File: src/rtl/data_mem_port_pkg.sv
// Shared types for the CPU memory-access stage and its data-memory responder.
package data_mem_port_pkg;

  typedef logic [31:0] word_t;
  typedef logic [3:0]  byte_en_t;

  typedef enum logic [1:0] {
    MA_X     = 2'b00,
    MA_LOAD  = 2'b01,
    MA_STORE = 2'b10
  } ma_mode_t;

  typedef enum logic [2:0] {
    MA_B  = 3'b000,
    MA_H  = 3'b001,
    MA_W  = 3'b010,
    MA_BU = 3'b100,
    MA_HU = 3'b101
  } ma_size_t;

  localparam word_t MEM_RSP_NULL = 32'h0;

endpackage

File: src/rtl/data_mem_port_if.sv
// Request/response channel plus word-wide BRAM port of the data-memory responder.
interface data_mem_port_if #(
  parameter int MEM_BYTES = 4096,
  parameter int MEM_AW    = $clog2(MEM_BYTES) - 2
);
  import data_mem_port_pkg::*;

  // Both channels: a beat transfers on a rising clock edge where valid && ready;
  // the sender holds its payload stable while valid is high and ready is low.
  logic              req_valid_i;
  logic              req_ready_o;
  ma_mode_t          req_mode_i;
  ma_size_t          req_size_i;
  word_t             req_addr_i;
  word_t             req_data_i;
  logic              rsp_valid_o;
  logic              rsp_ready_i;
  word_t             rsp_data_o;
  logic              rsp_fault_o;
  logic [MEM_AW-1:0] mem_addr_o;
  byte_en_t          mem_we_o;
  word_t             mem_wdata_o;
  word_t             mem_rdata_i;

  modport slave (
    input  req_valid_i, req_mode_i, req_size_i, req_addr_i, req_data_i,
    input  rsp_ready_i, mem_rdata_i,
    output req_ready_o, rsp_valid_o, rsp_data_o, rsp_fault_o,
    output mem_addr_o, mem_we_o, mem_wdata_o
  );

  modport master (
    output req_valid_i, req_mode_i, req_size_i, req_addr_i, req_data_i,
    output rsp_ready_i, mem_rdata_i,
    input  req_ready_o, rsp_valid_o, rsp_data_o, rsp_fault_o,
    input  mem_addr_o, mem_we_o, mem_wdata_o
  );

endinterface

File: src/rtl/mem_load_align.sv
// Picks the addressed byte/half lane out of a BRAM word and sign/zero-extends it.
module mem_load_align
  import data_mem_port_pkg::*;
(
  input  word_t       rdata,
  input  ma_size_t    size,
  input  logic [1:0]  off,
  output word_t       data
);

  logic [7:0]  lane_b;
  logic [15:0] lane_h;

  always_comb begin
    lane_b = rdata[{off, 3'b000} +: 8];
    lane_h = off[1] ? rdata[31:16] : rdata[15:0];
    data   = MEM_RSP_NULL;
    case (size)
      MA_B:    data = {{24{lane_b[7]}}, lane_b};
      MA_BU:   data = {24'h0, lane_b};
      MA_H:    data = {{16{lane_h[15]}}, lane_h};
      MA_HU:   data = {16'h0, lane_h};
      MA_W:    data = rdata;
      default: data = MEM_RSP_NULL;
    endcase
  end

endmodule

File: src/rtl/data_mem_port.sv
// Memory-side responder: checks load/store requests, drives a synchronous BRAM
// and returns extended load data or a store completion over a response channel.
module data_mem_port
  import data_mem_port_pkg::*;
#(
  parameter int MEM_BYTES = 4096
) (
  input  logic            clk_i,
  input  logic            reset_n_i,
  data_mem_port_if.slave  bus,
  output logic [1:0]      dbg_state_o
);

  localparam int MEM_AW = $clog2(MEM_BYTES) - 2;

  typedef enum logic [1:0] {IDLE, LOAD_WAIT, RESP} state_t;

  state_t            state_q, state_d;
  word_t             rsp_data_q, rsp_data_d;
  logic              rsp_fault_q, rsp_fault_d;
  ma_size_t          ld_size_q;
  logic [1:0]        ld_off_q;
  logic [MEM_AW-1:0] mem_addr_q;
  word_t             ld_data;
  logic              accept, is_mem, misalign, fault;
  byte_en_t          we_lane;
  word_t             wdata_lane;

  // Ready is a function of state and the response sink only, never of req_valid_i.
  assign bus.req_ready_o = reset_n_i &&
                           ((state_q == IDLE) || (state_q == RESP && bus.rsp_ready_i));
  assign accept = bus.req_valid_i && bus.req_ready_o;
  assign is_mem = (bus.req_mode_i == MA_LOAD) || (bus.req_mode_i == MA_STORE);

  always_comb begin
    misalign = 1'b0;
    case (bus.req_size_i)
      MA_B, MA_BU: misalign = 1'b0;
      MA_H, MA_HU: misalign = bus.req_addr_i[0];
      MA_W:        misalign = |bus.req_addr_i[1:0];
      default:     misalign = 1'b1;
    endcase
    fault = is_mem && (misalign || (bus.req_addr_i >= 32'(MEM_BYTES)));
  end

  always_comb begin
    we_lane    = 4'b1111;
    wdata_lane = bus.req_data_i;
    case (bus.req_size_i[1:0])
      2'b00: begin
        we_lane    = 4'b0001 << bus.req_addr_i[1:0];
        wdata_lane = {4{bus.req_data_i[7:0]}};
      end
      2'b01: begin
        we_lane    = 4'b0011 << bus.req_addr_i[1:0];
        wdata_lane = {2{bus.req_data_i[15:0]}};
      end
      default: begin
        we_lane    = 4'b1111;
        wdata_lane = bus.req_data_i;
      end
    endcase
  end

  assign bus.mem_we_o    = (accept && bus.req_mode_i == MA_STORE && !fault) ? we_lane : '0;
  assign bus.mem_wdata_o = wdata_lane;
  assign bus.mem_addr_o  = accept ? bus.req_addr_i[MEM_AW+1:2] : mem_addr_q;

  mem_load_align u_align (
    .rdata (bus.mem_rdata_i),
    .size  (ld_size_q),
    .off   (ld_off_q),
    .data  (ld_data)
  );

  always_comb begin
    state_d     = state_q;
    rsp_data_d  = rsp_data_q;
    rsp_fault_d = rsp_fault_q;
    case (state_q)
      LOAD_WAIT: begin
        state_d     = RESP;
        rsp_data_d  = ld_data;
        rsp_fault_d = 1'b0;
      end
      RESP:    if (bus.rsp_ready_i) state_d = IDLE;
      default: state_d = state_q;
    endcase
    // An accept in RESP retires the old response and starts the new one.
    if (accept) begin
      rsp_data_d  = MEM_RSP_NULL;
      rsp_fault_d = fault;
      state_d     = (bus.req_mode_i == MA_LOAD && !fault) ? LOAD_WAIT : RESP;
    end
  end

  always_ff @(posedge clk_i or negedge reset_n_i) begin
    if (!reset_n_i) begin
      state_q     <= IDLE;
      rsp_data_q  <= MEM_RSP_NULL;
      rsp_fault_q <= 1'b0;
      ld_size_q   <= MA_B;
      ld_off_q    <= 2'b00;
      mem_addr_q  <= '0;
    end else begin
      state_q     <= state_d;
      rsp_data_q  <= rsp_data_d;
      rsp_fault_q <= rsp_fault_d;
      if (accept) begin
        ld_size_q  <= bus.req_size_i;
        ld_off_q   <= bus.req_addr_i[1:0];
        mem_addr_q <= bus.req_addr_i[MEM_AW+1:2];
      end
    end
  end

  assign bus.rsp_valid_o = (state_q == RESP);
  assign bus.rsp_data_o  = rsp_data_q;
  assign bus.rsp_fault_o = rsp_fault_q;
  assign dbg_state_o     = state_q;

endmodule

File: src/flat_wrapper.sv
// flat-port wrapper written by rule: the top's interface ports become plain ports
module data_mem_port_flat import data_mem_port_pkg::*;
#(
  parameter int MEM_BYTES = 4096
)
  (clk_i, reset_n_i, dbg_state_o, bus_req_valid_i, bus_req_mode_i, bus_req_size_i, bus_req_addr_i, bus_req_data_i, bus_rsp_ready_i, bus_mem_rdata_i, bus_req_ready_o, bus_rsp_valid_o, bus_rsp_data_o, bus_rsp_fault_o, bus_mem_addr_o, bus_mem_we_o, bus_mem_wdata_o);
  data_mem_port_if #(.MEM_BYTES(MEM_BYTES)) bus_i ();
  input  logic clk_i;
  input  logic reset_n_i;
  output logic [1:0] dbg_state_o;
  input wire logic [$bits(bus_i.req_valid_i)-1:0] bus_req_valid_i;
  input wire logic [$bits(bus_i.req_mode_i)-1:0] bus_req_mode_i;
  input wire logic [$bits(bus_i.req_size_i)-1:0] bus_req_size_i;
  input wire logic [$bits(bus_i.req_addr_i)-1:0] bus_req_addr_i;
  input wire logic [$bits(bus_i.req_data_i)-1:0] bus_req_data_i;
  input wire logic [$bits(bus_i.rsp_ready_i)-1:0] bus_rsp_ready_i;
  input wire logic [$bits(bus_i.mem_rdata_i)-1:0] bus_mem_rdata_i;
  output wire logic [$bits(bus_i.req_ready_o)-1:0] bus_req_ready_o;
  output wire logic [$bits(bus_i.rsp_valid_o)-1:0] bus_rsp_valid_o;
  output wire logic [$bits(bus_i.rsp_data_o)-1:0] bus_rsp_data_o;
  output wire logic [$bits(bus_i.rsp_fault_o)-1:0] bus_rsp_fault_o;
  output wire logic [$bits(bus_i.mem_addr_o)-1:0] bus_mem_addr_o;
  output wire logic [$bits(bus_i.mem_we_o)-1:0] bus_mem_we_o;
  output wire logic [$bits(bus_i.mem_wdata_o)-1:0] bus_mem_wdata_o;
  assign bus_i.req_valid_i = bus_req_valid_i;
  assign bus_i.req_mode_i = bus_req_mode_i;
  assign bus_i.req_size_i = bus_req_size_i;
  assign bus_i.req_addr_i = bus_req_addr_i;
  assign bus_i.req_data_i = bus_req_data_i;
  assign bus_i.rsp_ready_i = bus_rsp_ready_i;
  assign bus_i.mem_rdata_i = bus_mem_rdata_i;
  assign bus_req_ready_o = bus_i.req_ready_o;
  assign bus_rsp_valid_o = bus_i.rsp_valid_o;
  assign bus_rsp_data_o = bus_i.rsp_data_o;
  assign bus_rsp_fault_o = bus_i.rsp_fault_o;
  assign bus_mem_addr_o = bus_i.mem_addr_o;
  assign bus_mem_we_o = bus_i.mem_we_o;
  assign bus_mem_wdata_o = bus_i.mem_wdata_o;
  data_mem_port #(.MEM_BYTES(MEM_BYTES)) u_core (.clk_i(clk_i), .reset_n_i(reset_n_i), .bus(bus_i), .dbg_state_o(dbg_state_o));
endmodule
File: config.mk
export PLATFORM = ihp-sg13g2
export DESIGN_NAME = data_mem_port_flat
export DESIGN_NICKNAME = d
export VERILOG_FILES = /design/src/rtl/data_mem_port_pkg.sv /design/src/rtl/data_mem_port_if.sv /design/src/rtl/mem_load_align.sv /design/src/rtl/data_mem_port.sv /design/src/flat_wrapper.sv
export SDC_FILE = /design/constraint.sdc
export NUM_CORES = 1
export LEC_CHECK = 0
export ABC_AREA = 1
export BUFFER_PORTS_ARGS = -buffer_cell sg13g2_buf_2
export CORE_ASPECT_RATIO = 1.25
export CORE_MARGIN = 30
export CORE_UTILIZATION = 48
export CTS_CLUSTER_SIZE = 4
export DETAILED_ROUTE_END_ITERATION = 7
export PLACE_DENSITY = 0.82
export REMOVE_ABC_BUFFERS = 1
export SETUP_SLACK_MARGIN = 0.5
export SKIP_LAST_GASP = 1
export SLEW_MARGIN = 20
export SYNTH_ARGS = -nofsm -noshare
export SYNTH_HDL_FRONTEND = slang
export SYNTH_HIERARCHICAL = 1
export SYNTH_SLANG_ARGS = --single-unit
export TNS_END_PERCENT = 5
File: constraint.sdc
create_clock -name clk_i -period 1.3 [get_ports clk_i]
set_clock_uncertainty 0.15 [all_clocks]
set_input_delay 0.065 -clock clk_i [delete_from_list [all_inputs] [get_ports clk_i]]
set_output_delay 0.065 -clock clk_i [all_outputs]
set_load 0.005 [all_outputs]
# After elaboration in Yosys (flattened, before gate mapping)

Cells that the tools add are included.
Widths: inputs -> output; s select.

$lt $le $gt $ge: 1
Multiplexer cells: 15
Bitwise gates (word level): 0
Equality and inequality tests: 14
Shift operators: 3
Reduce and logical (&&, ||, !) cells: 21
Add/sub/neg operators: 0
Multiply operators: 0
Div/mod/pow operators: 0

Operators with widths:

| cell                 | number |
|---|---|
| $pmux 32 s5          | 1 |
| $mux 32              | 2 |
| $pmux 32 s2          | 1 |
| $ge 32x13->1 const B | 1 |
| $shiftx 32x6->8      | 1 |
| $mux 16              | 1 |
| $eq 3x3->1 const B   | 4 |
| $mux 10              | 1 |
| $pmux 4 s2           | 1 |
| $logic_and 1x1->1    | 7 |
| $eq 2x1->1 const B   | 3 |
| $eq 3x1->1 const B   | 2 |
| $eq 3x2->1 const B   | 2 |
| $logic_not 3->1      | 2 |
| $mux 2               | 3 |
| $reduce_or 2->1      | 3 |
| $eq 2x2->1 const B   | 2 |
| $logic_not 2->1      | 2 |
| $mux 4               | 1 |
| $pmux 2 s2           | 1 |
| $shl 1x2->4 const A  | 1 |
| $shl 2x2->4 const A  | 1 |
| $logic_or 1x1->1     | 3 |
| $ne 3x2->1 const B   | 1 |
| 6 further kinds      | 7 |

RAM bits: 0
Memories: 0
Flip-flop bits (word level): 50
Input port bits: 105
Bits in latches: 0
ROM bits: 0

# Logic depth before layout (Yosys ltp)

Gate-level depths: netlist of the first run.

Depth in word-level cells: 9
Depth in mapped cells: 11

# Modules after synthesis

The synthesis of the first run kept the hierarchy.

By module, submodules not included:

| module         | cells each | area each (um^2) | instances | seq. area each (um^2) |
|---|---|---|---|---|
| data_mem_port  | 306        | 4,712.0          | 1         | 2,449.4 |
| mem_load_align | 138        | 1,262.8          | 1         | 0.0 |

# Least setup slack after synthesis of the first run

Ideal clock, no wire load.

Kind: reg-to-reg
Start point: register u_core.ld_size_q[1]
End point: register u_core.rsp_data_q[19] (netlist: u_core/bus.rsp_data_o[19])
Required time: 1,024 ps
Stages on the path, launching flop included: 9
Slack: 153 ps
Buffers on the path: 1
Arrival: 871 ps
Library setup time: 126 ps
Path through: dfrbpq_1 nor3_2 nand2_2 nand2_2 nand2_2 buf_8 nand3_1 nand2_1 o21ai_1

Cells in the longest elaborated chain, start to end: 4
Elaborated cells on any way between the ends: 8
Classes of those cells: eq/ne (4); mux (3); reduce/logical (1)

Ends and longest elaborated chain:

| element                            | line                 | RTL |
|---|---|---|
| start: declaration                 | data_mem_port.sv:21  | `ma_size_t ld_size_q;` |
| start signal: assignment           | data_mem_port.sv:110 | `ld_size_q <= bus.req_size_i;` |
| $eq 3x2->1 (tied with other cells) | mem_load_align.sv:18 | `case (size)` |
| $pmux 32 s5 (*)                    | mem_load_align.sv:18 |  |
| via u_core.ld_data[19]             | data_mem_port.sv:24  | `word_t ld_data;` |
| $mux 32 (*)                        | data_mem_port.sv:80  | `case (state_q)` |
| $mux 32 (*)                        | data_mem_port.sv:90  | `if (accept) begin` |
| end signal: assignment             | data_mem_port.sv:107 | `rsp_data_q <= rsp_data_d;` |
| end: declaration                   | data_mem_port.sv:19  | `word_t rsp_data_q, rsp_data_d;` |

The timed path passes the listed nets; every way through them passes the cells marked *. The select of a mux whose other input is x is not followed.
A chain may end at the register's enable or synchronous reset.

# Final worst setup path of the first run

Start point: register u_core.state_q[0] (netlist: u_core/dbg_state_o[0])
End point: output bus_req_ready_o

Cells in the longest elaborated chain, start to end: 4
Elaborated cells on any way between the ends: 5
Classes of those cells: eq/ne (1); reduce/logical (4)

Ends and longest elaborated chain:

| element                  | line                 | RTL |
|---|---|---|
| start: declaration       | data_mem_port.sv:18  | `state_t state_q, state_d;` |
| start signal: assignment | data_mem_port.sv:106 | `state_q <= state_d;` |
| $eq 2x2->1               | data_mem_port.sv:31  | `((state_q == IDLE) \|\| (state_q == RESP && bus.rsp_ready_i));` |
| $logic_and 1x1->1        | data_mem_port.sv:31  |  |
| $logic_or 1x1->1 (*)     | data_mem_port.sv:31  |  |
| $logic_and 1x1->1 (*)    | data_mem_port.sv:30  | `assign bus.req_ready_o = reset_n_i &&` |
| end: declaration         | flat_wrapper.sv:18   | `output wire logic [$bits(bus_i.req_ready_o)-1:0] bus_req_ready_o;` |

Mark *: on every way between the ends. The rest lies on a longest branch, timed or not.

==> results of run 1 <==
Yosys cell counts (8+ instances only):
cell type	number
a21oi_1	10
buf_1	17
dfrbpq_1	50
inv_1	45
mux2_1	27
nand2_1	125
nand2_2	9
nand2b_1	8
nand3_1	40
nor2_1	16
nor2_2	9
nor2b_1	11
o21ai_1	49
stage by stage:
| stage | util [%] | instance area [µm²] |
|---|---|---|
| after floorplan | - | 5640 |
| after global placement | 63.8 | 7660 |
| after detailed placement | 63.8 | 7660 |
| after CTS | 71.5 | 8590 |
| after global routing | 72.1 | 8670 |
| final | 72.1 | 8670 |
cell type report:
type	instances	area, µm²	area share, %
Sequential cell	50	2450	28.3
Multi-Input combinational cell	311	2870	33.1
Clock inverter	6	32.7	0.377
Timing Repair Buffer	288	2860	33.0
Inverter	54	318	3.66
Clock buffer	9	131	1.51
worst register-to-register path: cells and delay by family (launching register included):
kind	cells	stage delay (ns)
DFF	1	0.24
buffers and inverters	3	0.34
AOI/OAI and AO/OA	2	0.22
and+or+nand+nor	2	0.22
cell families (layout without fill, tap and decap cells):
kind of cell / Yosys count / after routing
and+or+nand+nor: 222 / 222
buffers and inverters: 83 / 357
AOI/OAI and AO/OA: 62 / 62
DFF: 50 / 50
muxes: 27 / 27
registers in the layout, summed over array words and instances (netlist names):
| register | count |
|---|---|
| u_core/mem_addr_q | 10 |
| u_core/bus.rsp_data_o | 32 |
| u_core/bus.rsp_fault_o | 1 |
| u_core/ld_off_q | 2 |
| u_core/ld_size_q | 3 |
| u_core/dbg_state_o | 2 |
per-layer routing:
metal   global-route usage [%]  routed length [µm]  share of wire (%)  up-vias
Metal4                   0.169                 798                4.1        0
Metal3                    15.1                9790                 50      132
Metal2                    20.0                8960                 46     1692
Metal5                       0                   0                  0        -
Metal1                       -                   -                  -     1985
where the power goes:
part	switching [mW]	internal, mW	total (mW)
logic	0.529	0.543	1.07
clock network	0.349	0.269	0.618
registers	0.0528	2.23	2.28
final timing paths:
check                                             to  slack, ns  depth (start not counted)
hold / removal                  u_core/mem_addr_q[6]      -0.12                          2
hold reg to reg            u_core/bus.rsp_data_o[18]       0.15                          2
setup reg to reg            u_core/bus.rsp_data_o[7]          0                          7
min in group asynchronous  u_core/bus.rsp_data_o[27]       0.05                          2
setup / recovery                     bus_req_ready_o       -0.1                         11
max in group asynchronous       u_core/mem_addr_q[8]       0.48                          4
timing repair:
item | 4_1_cts | 5_1_grt
setup endpoints to repair | 96 | 99
setup buffers | 9 | 9
pin swaps | 2 | 2
endpoints found under the hold margin | 53 | 12
resized for setup | 4 | 2
==> results by group, run 1 <==
Detailed routing
  – DRT antenna net count: 0
  – DRT iter0 DRCs: 250
  – Vias: 3809
  – Total wire length: 19500 µm
  – DRT Pass-1 Iters: 4
  – DRC viols: 0
  – Routed len/inst: 27.2 µm
  – Via/cell ratio: 5.31

Synthesis
  – Compound-Gate Fraction of Synth Area: 9.63%
  – XOR/XNOR Fraction of Synth Area: 0%
  – Cells after Synth: 444
  – Share of the synthesized area in the top cell type: 41.0%
  – Unique masters post-synth: 24
  – Synthesized flop and latch total: 50
  – Sequential area share after synthesis: 41.0%
  – Ranking of synthesized cells by area: dfrbpq_1 41%, nand2_1 15%, mux2_1 8.2%
  – Largest family of logic cells by synthesized area: simple AND/OR/NAND/NOR gates
  – Avg Synthesized Cell Area: 13.5 µm²
  – Synth area leader: dfrbpq_1
  – Dominant synthesized flop cell: dfrbpq_1
  – Mux contribution to synthesized area: 8.20%
  – Synth Cell Area: 0.00597 mm²
  – Synth Warn #: 5
  – Simple-Gate Fraction of Synth Area: 30.2%

STA
  – Fmax: 716 MHz
  – Final worst slack: -0.0958 ns
  – Period utilization: 107%
  – Slew Limit Fails: 0
  – Max-fanout violation count: 0
  – Fin Hold WS: -0.120 ns
  – Worst Tran Pin Value: 0.366 ns
  – Final setup TNS: -0.586 ns
  – Count of final setup violators: 16
  – Max_slew headroom: 85.4%
  – RSZ-0062 raised after global routing: yes
  – Fin. Hold Viols: 12
  – Final min period: 1.40 ns

Worst setup path
  – Critical-path cell with the highest stage delay: dfrbpq_2
  – Buffers & Inverters on Critical Path: 9
  – Crit-path max FO: 2
  – Origin of the critical flop-to-flop path: u_core/dbg_state_o[1]
  – Worst Path Class, Setup: flip-flop to output port
  – CP top delay family: buffers and inverters
  – Startpoint types: flip-flop
  – CP Data Required Time: 1.09 ns
  – Crit path from: u_core/dbg_state_o[0]
  – WP data arrival: 1.18 ns
  – Crit-path most repeated cell: buf_1
  – CP Cell Sequence: inv_4, nand2_2, a21oi_2, buf_1, buf_1, buf_1, buf_1, buf_1, buf_1, buf_1, buf_2
  – Setup crit end kind: output port
  – Slowest Stage Delay on Critical Path: 0.20 ns

Clocking
  – Clock Path Buffers: 2
  – Clk sink count: 50
  – Clock transition at path regs: 0.05 ns
  – Clock Latency Late Sink: 0.24 ns
  – Cts hold-fix bufs: 41
  – H-tree levels: 3
  – CTS Buf Count: 9
  – Root Buffer: buf_4
  – CTS tree: done

Global routing
  – Largest net degree at the start of global routing: 9
  – Antenna violations before repair: 0
  – Tot GR Track Use: 8.68%
  – First-pass GRT wire length: 28000 µm
  – Grt total ovfl: 0
  – Vias in the first global route: 3791

Finish
  – Diodes inserted: 0
  – # nets final: 819
  – Synth-to-layout area growth: 45.0%
  – Commonest non-fill, non-tap cell in the layout: buf_2
  – Layout Cells excl Fill: 718
  – Fill count: 585
  – Commonest cells after routing, fill and taps aside: 192 x buf_2, 125 x nand2_1, 52 x buf_1
  – Share of post-route cells with drive strength above 1: 33.0%

Placed design
  – Pre-CTS setup slack: 0.0167 ns
  – DP HPWL: 15800 µm
  – Port bufs: 187
  – Cells after DPL: 644
  – GPL Wtd Cong: 0.640

Floorplanning
  – Row cnt: 32
  – Die width: 160 µm
  – Ports: 188
  – Core area: 0.0120 mm²
  – Die height: 185 µm
  – Tap cell count: 0
  – Starting density of the core: 49.7%
  – Die ar.: 0.0295 mm²

Hold path
  – Worst Min Path Start: bus_req_addr_i[8]
  – Worst hold path class: input pin to flip-flop

Outcome
  – Status: complete, but fails checks
  – Failing checks: negative hold slack, negative setup slack

Run
  – Max-Cap Viols: 0

Power
  – Pwr dens: 458 mW/mm²
  – Worst VDD drop: 8300 µV
  – Final Power: 3.97 mW
  – Lkg Pwr: 273 nW
Power figures use the tool's default switching activity.
==> inputs of run 2 (changes only) <==
--- a/config.mk
+++ b/config.mk
@@ -12,9 +12,8 @@
 export CORE_UTILIZATION = 48
 export CTS_CLUSTER_SIZE = 4
 export DETAILED_ROUTE_END_ITERATION = 7
-export PLACE_DENSITY = 0.82
+export PLACE_DENSITY = 0.78
 export REMOVE_ABC_BUFFERS = 1
-export SETUP_SLACK_MARGIN = 0.5
 export SKIP_LAST_GASP = 1
 export SLEW_MARGIN = 20
 export SYNTH_ARGS = -nofsm -noshare
==> results by group, run 2 (synthesis gave the netlist of run 1 again) <==
Finish
  – Area of the multi-input gates: 0.00288 mm² (+0.13%)
  – Synth-to-layout area growth: 47.1%
  – FF/Latch Area: 0.00245 mm² (about the same)
  – Diodes inserted: 0 (unchanged)
  – Commonest non-fill, non-tap cell in the layout: buf_2
  – Share of post-route cells with drive strength above 1: 32.6% (-0.45 points)
  – # nets final: 829 (+1.2%)
  – Max FFs per register: 32 (unchanged)
  – Commonest cells after routing, fill and taps aside: 193 x buf_2, 125 x nand2_1, 53 x buf_1
  – Fill count: 575 (-1.7%)
  – Post-route cell area: 0.00879 mm² (+1.4%)

STA
  – Slew Limit Fails: 0 (unchanged)
  – Period utilization: 103% (-4.8 points)
  – Max_slew headroom: 86.0% (+0.61 points)
  – Worst Tran Pin Value: 0.351 ns (-0.0153 ns)
  – Final min period: 1.33 ns (-0.0628 ns)
  – Count of final setup violators: 9 (-7)
  – Final worst slack: -0.0330 ns (+0.0628 ns)
  – Fin. Hold Viols: 0 (-12)
  – Fmax: 750 MHz (+4.7%)
  – Max-fanout violation count: 0 (unchanged)
  – RSZ-0062 raised after global routing: yes

Hold path
  – Worst hold path class: input pin to flip-flop
  – Worst Min Path Start: bus_mem_rdata_i[0]
  – Worst hold path depth: 5 (+3)
  – Hold worst-path end: u_core/bus.rsp_data_o[0]

Power
  – Clock network power share: 15.8% (+0.2 points)
  – Sequential power share: 56.9% (-0.5 points)
  – Pwr dens: 455 mW/mm² (-0.70%)
  – Final Power: 4.00 mW (+0.72%)
  – NetSw: 954 µW (+2.5%)
  – Power share of the combinational group: 27.4% (+0.4 points)
  – Switching Share: 23.9% (+0.42 points)
  – Lkg Pwr: 270 nW (-1.4%)
  – Worst VDD drop: 6790 µV (-18%)
  – Internal: 3.04 mW (+0.16%)

Worst setup path
  – WP data arrival: 1.12 ns (-0.06 ns)
  – Setup crit end kind: output port
  – Reg-to-reg critical path endpoint: u_core/bus.rsp_data_o[18]
  – Origin of the critical flop-to-flop path: u_core/dbg_state_o[1]
  – CP Data Required Time: 1.09 ns (about the same)
  – Crit-path max FO: 7 (+5)
  – Startpoint types: flip-flop
  – R2R depth: 6 (-1)
  – Reg2Reg Setup Slack: 0.03 ns (+0.03 ns)
  – Worst Path Class, Setup: flip-flop to output port

Clocking
  – Clk sink count: 50 (unchanged)
  – H-tree levels: 3 (unchanged)
  – Root Buffer: buf_4
  – Clock transition at path regs: 0.06 ns (about the same)
  – CTS Buf Count: 9 (unchanged)
  – Clock Path Buffers: 2 (unchanged)
  – Clock Latency Late Sink: 0.23 ns (about the same)
  – CTS tree: done

Global routing
  – First-pass GRT wire length: 28900 µm (+3.2%)
  – Antenna violations before repair: 0 (unchanged)
  – Largest net degree at the start of global routing: 9 (unchanged)
  – Grt total ovfl: 0 (unchanged)
  – Vias in the first global route: 3903 (+3.0%)
  – Tot GR Track Use: 9.01% (+0.33 points)

Floorplanning
  – Row cnt: 32 (unchanged)
  – Core area: 0.0120 mm² (unchanged)
  – Die height: 185 µm (unchanged)
  – Ports: 188 (unchanged)
  – Tap cell count: 0 (unchanged)
  – Die ar.: 0.0295 mm² (unchanged)
  – Starting density of the core: 49.7% (unchanged)
  – Die width: 160 µm (unchanged)

Outcome
  – Failing checks: negative setup slack
  – Status: complete, but fails checks

Detailed routing
  – DRT iter0 DRCs: 198 (-21%)
  – Vias: 3914 (+2.8%)
  – Total wire length: 20100 µm (+2.7%)
  – DRT Pass-1 Iters: 4 (unchanged)
  – Routed len/inst: 27.6 µm (+1.3%)
  – DRT antenna net count: 0 (unchanged)
  – Via/cell ratio: 5.38 (+1.3%)
  – DRC viols: 0 (unchanged)

Placed design
  – Port bufs: 187 (unchanged)
  – DP HPWL: 15800 µm (-0.46%)
  – Pre-CTS setup slack: 0.0630 ns (+0.0463 ns)
  – GPL Wtd Cong: 0.646 (+0.98%)
  – Area post-placement: 0.00768 mm² (+0.24%)

Run
  – Max-Cap Viols: 0 (unchanged)
## run 2: cell count changes in the layout (fill, tap and decap cells not counted)
| cell | previous run | this run |
|---|---|---|
| nor2b_2 | 0 | 1 |
| buf_4 | 9 | 11 |
| dfrbpq_1 | 48 | 49 |
| buf_8 | 3 | 0 |
| nor2b_1 | 11 | 10 |
| buf_1 | 52 | 53 |
| dlygate4sd3_1 | 41 | 50 |
| dfrbpq_2 | 2 | 1 |
| buf_2 | 192 | 193 |
## run 2: worst max path at each step
stage,to,slack (ns),startpoint,cells past startpoint
3_3_place_gp,u_core/bus.rsp_data_o[11],0.11,u_core/ld_off_q[1],7
3_5_place_dp,u_core/bus.rsp_data_o[27],0.06,u_core/ld_size_q[1],8
4_1_cts,bus_mem_we_o[3],-0.03,u_core/dbg_state_o[0],9
5_1_grt,bus_mem_we_o[1],-0.13,u_core/dbg_state_o[0],9
2_1_floorplan,u_core/dbg_state_o[1],-0.44,u_core/dbg_state_o[0],7
6_report,bus_mem_we_o[1],-0.03,u_core/dbg_state_o[0],9
## run 2: power groups by stage
| stage | combinational (mW) | sequential, mW | clock (mW) |
|---|---|---|---|
| global route | 1.19 | 2.28 | 0.707 |
| CTS | 1.08 | 2.27 | 0.634 |
| global placement | 0.940 | 2.30 | 0 |
| floorplan | 0.484 | 2.31 | 0 |
| detailed placement | 0.965 | 2.30 | 0 |
| finish | 1.09 | 2.27 | 0.630 |
## run 2: per-layer routing
layer	vias up	track usage (%)	routed length (µm)
Metal1	2004	-	-
Metal2	1751	22.0	9870
Metal3	159	14.5	9290
Metal4	0	0.385	903
Metal5	-	0	0
## run 2: area by class of cell
cell class	instances	area share (%)
sequential	50	27.9
clock buffer	9	1.49
inverter	54	3.61
timing repair buffer	298	33.9
multi-input combinational	311	32.7
clock inverter	6	0.372
## run 2: worst max-delay path: stages, from the launching register on
cell and delay [ns]:
dfrbpq_2 0.21, inv_4 0.03, nand2_2 0.05, a21oi_2 0.08, nand2_2 0.11, inv_2 0.05, nand4_1 0.09, buf_2 0.12
nor2b_1 0.06, buf_2 0.09
## run 2: repair_timing
item / in CTS / in global routing
setup endpoints to repair: 14 / 47
setup buffers: 16 / 1
resized for setup: 4 / 2
pin swaps: 2 / 1
hold endpoints to repair: 50 / 1
hold buffers: 49 / 1
## run 2: metrics by stage
step                TNS (ns)  hold slack (ns)  std cells  util (%)
finish                -0.149           0.0103        728      73.1
floorplan             -11.42          -0.0200        415         -
CTS                   -0.211          0.00119        728      73.0
global route           -2.97           0.0130        728      73.1
detailed placement         0            0.119        648      63.9
global placement           0            0.118        648      63.9
==> inputs of run 3 (changes only) <==
--- a/config.mk
+++ b/config.mk
@@ -9,13 +9,12 @@
 export BUFFER_PORTS_ARGS = -buffer_cell sg13g2_buf_2
 export CORE_ASPECT_RATIO = 1.25
 export CORE_MARGIN = 30
-export CORE_UTILIZATION = 48
+export CORE_UTILIZATION = 43
 export CTS_CLUSTER_SIZE = 4
 export DETAILED_ROUTE_END_ITERATION = 7
-export PLACE_DENSITY = 0.78
+export PLACE_DENSITY = 0.86
 export REMOVE_ABC_BUFFERS = 1
 export SKIP_LAST_GASP = 1
-export SLEW_MARGIN = 20
 export SYNTH_ARGS = -nofsm -noshare
 export SYNTH_HDL_FRONTEND = slang
 export SYNTH_HIERARCHICAL = 1
==> constraint.sdc (replaced) <==
create_clock -name clk_i -period 1.2 [get_ports clk_i]
set_clock_uncertainty 0.15 [all_clocks]
set_input_delay 0.06 -clock clk_i [delete_from_list [all_inputs] [get_ports clk_i]]
set_output_delay 0.06 -clock clk_i [all_outputs]
set_load 0.005 [all_outputs]
==> results by group, run 3 (synthesis gave the netlist of run 1 again) <==
Outcome
  – Status: complete, but fails checks
  – Failing checks: negative setup slack

Floorplanning
  – Die ar.: 0.0317 mm² (+7.5%)
  – Die width: 165 µm (+3.5%)
  – Tap cell count: 0 (unchanged)
  – Starting density of the core: 44.2% (-5.5 points)
  – Row cnt: 34 (+6.3%)
  – Die height: 192 µm (+3.8%)
  – Ports: 188 (unchanged)
  – Core area: 0.0135 mm² (+12%)

Worst setup path
  – Crit-path max FO: 7 (unchanged)
  – CP top delay family: buffers and inverters
  – WP data arrival: 1.12 ns (about the same)
  – Reg2Reg Setup Slack: -0.11 ns (-0.14 ns)
  – Slowest Stage Delay on Critical Path: 0.21 ns (about the same)
  – R2R depth: 10 (+4)
  – Startpoint types: flip-flop
  – Setup crit end kind: output port
  – Critical-path cell with the highest stage delay: dfrbpq_2
  – CP Data Required Time: 0.99 ns (-0.10 ns)
  – Cell count along the critical path: 8 (-1)
  – CP Cell Sequence: inv_4, nand2_2, a21oi_2, nand2_2, buf_8, buf_8, mux2_1, buf_2
  – Worst Path Class, Setup: flip-flop to output port
  – Buffers & Inverters on Critical Path: 4 (unchanged)

STA
  – RSZ-0062 raised after global routing: yes
  – Worst Tran Pin Value: 0.233 ns (-0.118 ns)
  – Final min period: 1.33 ns
  – Max-fanout violation count: 0 (unchanged)
  – Fin. Hold Viols: 0 (unchanged)
  – Final worst slack: -0.132 ns (-0.0987 ns)
  – Max_slew headroom: 90.7% (+4.7 points)
  – Fin Hold WS: 0.0335 ns (+0.0232 ns)
  – Slew Limit Fails: 0 (unchanged)
  – Count of final setup violators: 43 (+34)
  – Fmax: 751 MHz
  – Period utilization: 111%

Global routing
  – First-pass GRT wire length: 29800 µm (+3.1%)
  – Antenna violations before repair: 0 (unchanged)
  – Largest net degree at the start of global routing: 9 (unchanged)
  – Grt total ovfl: 0 (unchanged)
  – Vias in the first global route: 3954 (+1.3%)
  – Tot GR Track Use: 8.71% (-0.30 points)

Finish
  – Layout Cells excl Fill: 721 (-0.96%)
  – Max FFs per register: 32 (unchanged)
  – # nets final: 822 (-0.84%)
  – Fill count: 692 (+20%)
  – Synth-to-layout area growth: 49.5%
  – Commonest cells after routing, fill and taps aside: 193 x buf_2, 125 x nand2_1, 52 x dlygate4sd3_1
  – Diodes inserted: 0 (unchanged)
  – Finished Core Util: 66.1% (-7.0 points)
  – Commonest non-fill, non-tap cell in the layout: buf_2
  – Post-route cell area: 0.00893 mm² (+1.7%)
  – Share of post-route cells with drive strength above 1: 35.0% (+2.4 points)

Clocking
  – Clock transition at path regs: 0.05 ns (about the same)
  – Root Buffer: buf_4
  – CTS tree: done
  – Clock Latency Late Sink: 0.24 ns (about the same)
  – Clk sink count: 50 (unchanged)
  – H-tree levels: 3 (unchanged)
  – Clock Path Buffers: 2 (unchanged)
  – CTS Buf Count: 9 (unchanged)

Placed design
  – Cells after DPL: 646 (-0.31%)
  – Area post-placement: 0.00781 mm² (+1.7%)
  – Pre-CTS setup slack: -0.00808 ns (-0.0711 ns)
  – DP HPWL: 16300 µm (+3.7%)
  – Port bufs: 187 (unchanged)
  – GPL Wtd Cong: 0.638 (-1.2%)

Detailed routing
  – Total wire length: 20700 µm (+3.0%)
  – Vias: 3923 (+0.23%)
  – DRT iter0 DRCs: 230 (+16%)
  – DRC viols: 0 (unchanged)
  – Via/cell ratio: 5.44 (+1.2%)
  – Routed len/inst: 28.7 µm (+4.0%)
  – DRT Pass-1 Iters: 4 (unchanged)
  – DRT antenna net count: 0 (unchanged)

Power
  – Power share of the combinational group: 28.4% (+1.0 points)
  – Lkg Pwr: 358 nW (+33%)
  – Worst VDD drop: 8570 µV (+26%)
  – Pwr dens: 491 mW/mm² (+7.9%)
  – NetSw: 1.03 mW (+7.8%)
  – Switching Share: 23.5% (-0.42 points)
  – Clock network power share: 15.3% (-0.5 points)
  – Internal: 3.35 mW (+10%)
  – Sequential power share: 56.2% (-0.7 points)

Run
  – Max-Cap Viols: 0 (unchanged)

Hold path
  – Worst hold path class: input pin to flip-flop
  – Worst hold path depth: 5 (unchanged)
## run 3: changes by cell type in the layout (fill, tap and decap cells not counted), sizes merged
cell         previous run  this run
dlygate4sd3            50        52
buf                   257       248
## run 3: final timing paths
kind                                              to                       from
max                                bus_mem_addr_o[2]      u_core/dbg_state_o[0]
min                         u_core/bus.rsp_data_o[7]         bus_mem_rdata_i[7]
max reg2reg                u_core/bus.rsp_data_o[12]      u_core/dbg_state_o[0]
min reg2reg                u_core/bus.rsp_data_o[14]  u_core/bus.rsp_data_o[14]
max in group asynchronous        u_core/ld_size_q[2]                  reset_n_i
min in group asynchronous   u_core/bus.rsp_data_o[1]                  reset_n_i
## run 3: cell type report
class                   instances  area, µm²  share of cell area, %
inverters                      54        318                   3.55
multi-input cells             311       2880                   32.3
clock buffers                   9        131                   1.46
repair buffers                291       3120                   34.9
flip-flops and latches         50       2450                   27.5
clock inverters                 6       32.7                  0.366
## run 3: power by group through the flow
| stage | clock network, mW | registers, mW | logic [mW] |
|---|---|---|---|
| global placement | 0 | 2.49 | 1.06 |
| CTS | 0.689 | 2.47 | 1.23 |
| floorplan | 0 | 2.50 | 0.525 |
| finish | 0.672 | 2.46 | 1.25 |
| global route | 0.750 | 2.47 | 1.36 |
| detailed placement | 0 | 2.49 | 1.11 |
## run 3: repair_timing
action | in CTS | in global routing
hold buffers | 51 | 1
setup buffers | 7 | 1
endpoints found under the hold margin | 49 | 1
gates resized for setup | 4 | 4
pin swaps | 2 | 2
setup endpoints to repair | 39 | 51
## run 3: metrics by stage
| step | total power [mW] | TNS [ns] |
|---|---|---|
| 6_report | 4.38 | -2.85 |
| 3_3_place_gp | 3.55 | 0 |
| 2_1_floorplan | 3.02 | -14.92 |
| 5_1_grt | 4.59 | -6.80 |
| 3_5_place_dp | 3.60 | -0.0315 |
| 4_1_cts | 4.39 | -2.62 |
## run 3: layer usage
metal	vias to the layer above	share of wire (%)	routed length, µm	global-route usage [%]
Metal1	1995	-	-	-
Metal2	1772	49	10200	21.3
Metal3	154	46	9590	14.0
Metal4	2	4.2	872	0.313
Metal5	-	0.063	13	0
## run 3: worst register-to-register path, stage by stage (launching register included)
cell and delay (ns):
dfrbpq_2 0.21, inv_4 0.03, nand2_2 0.05, a21oi_2 0.07, nand2_2 0.10, buf_1 0.10
nand2_2 0.05, buf_8 0.09, buf_8 0.07, buf_1 0.16, o21ai_1 0.10
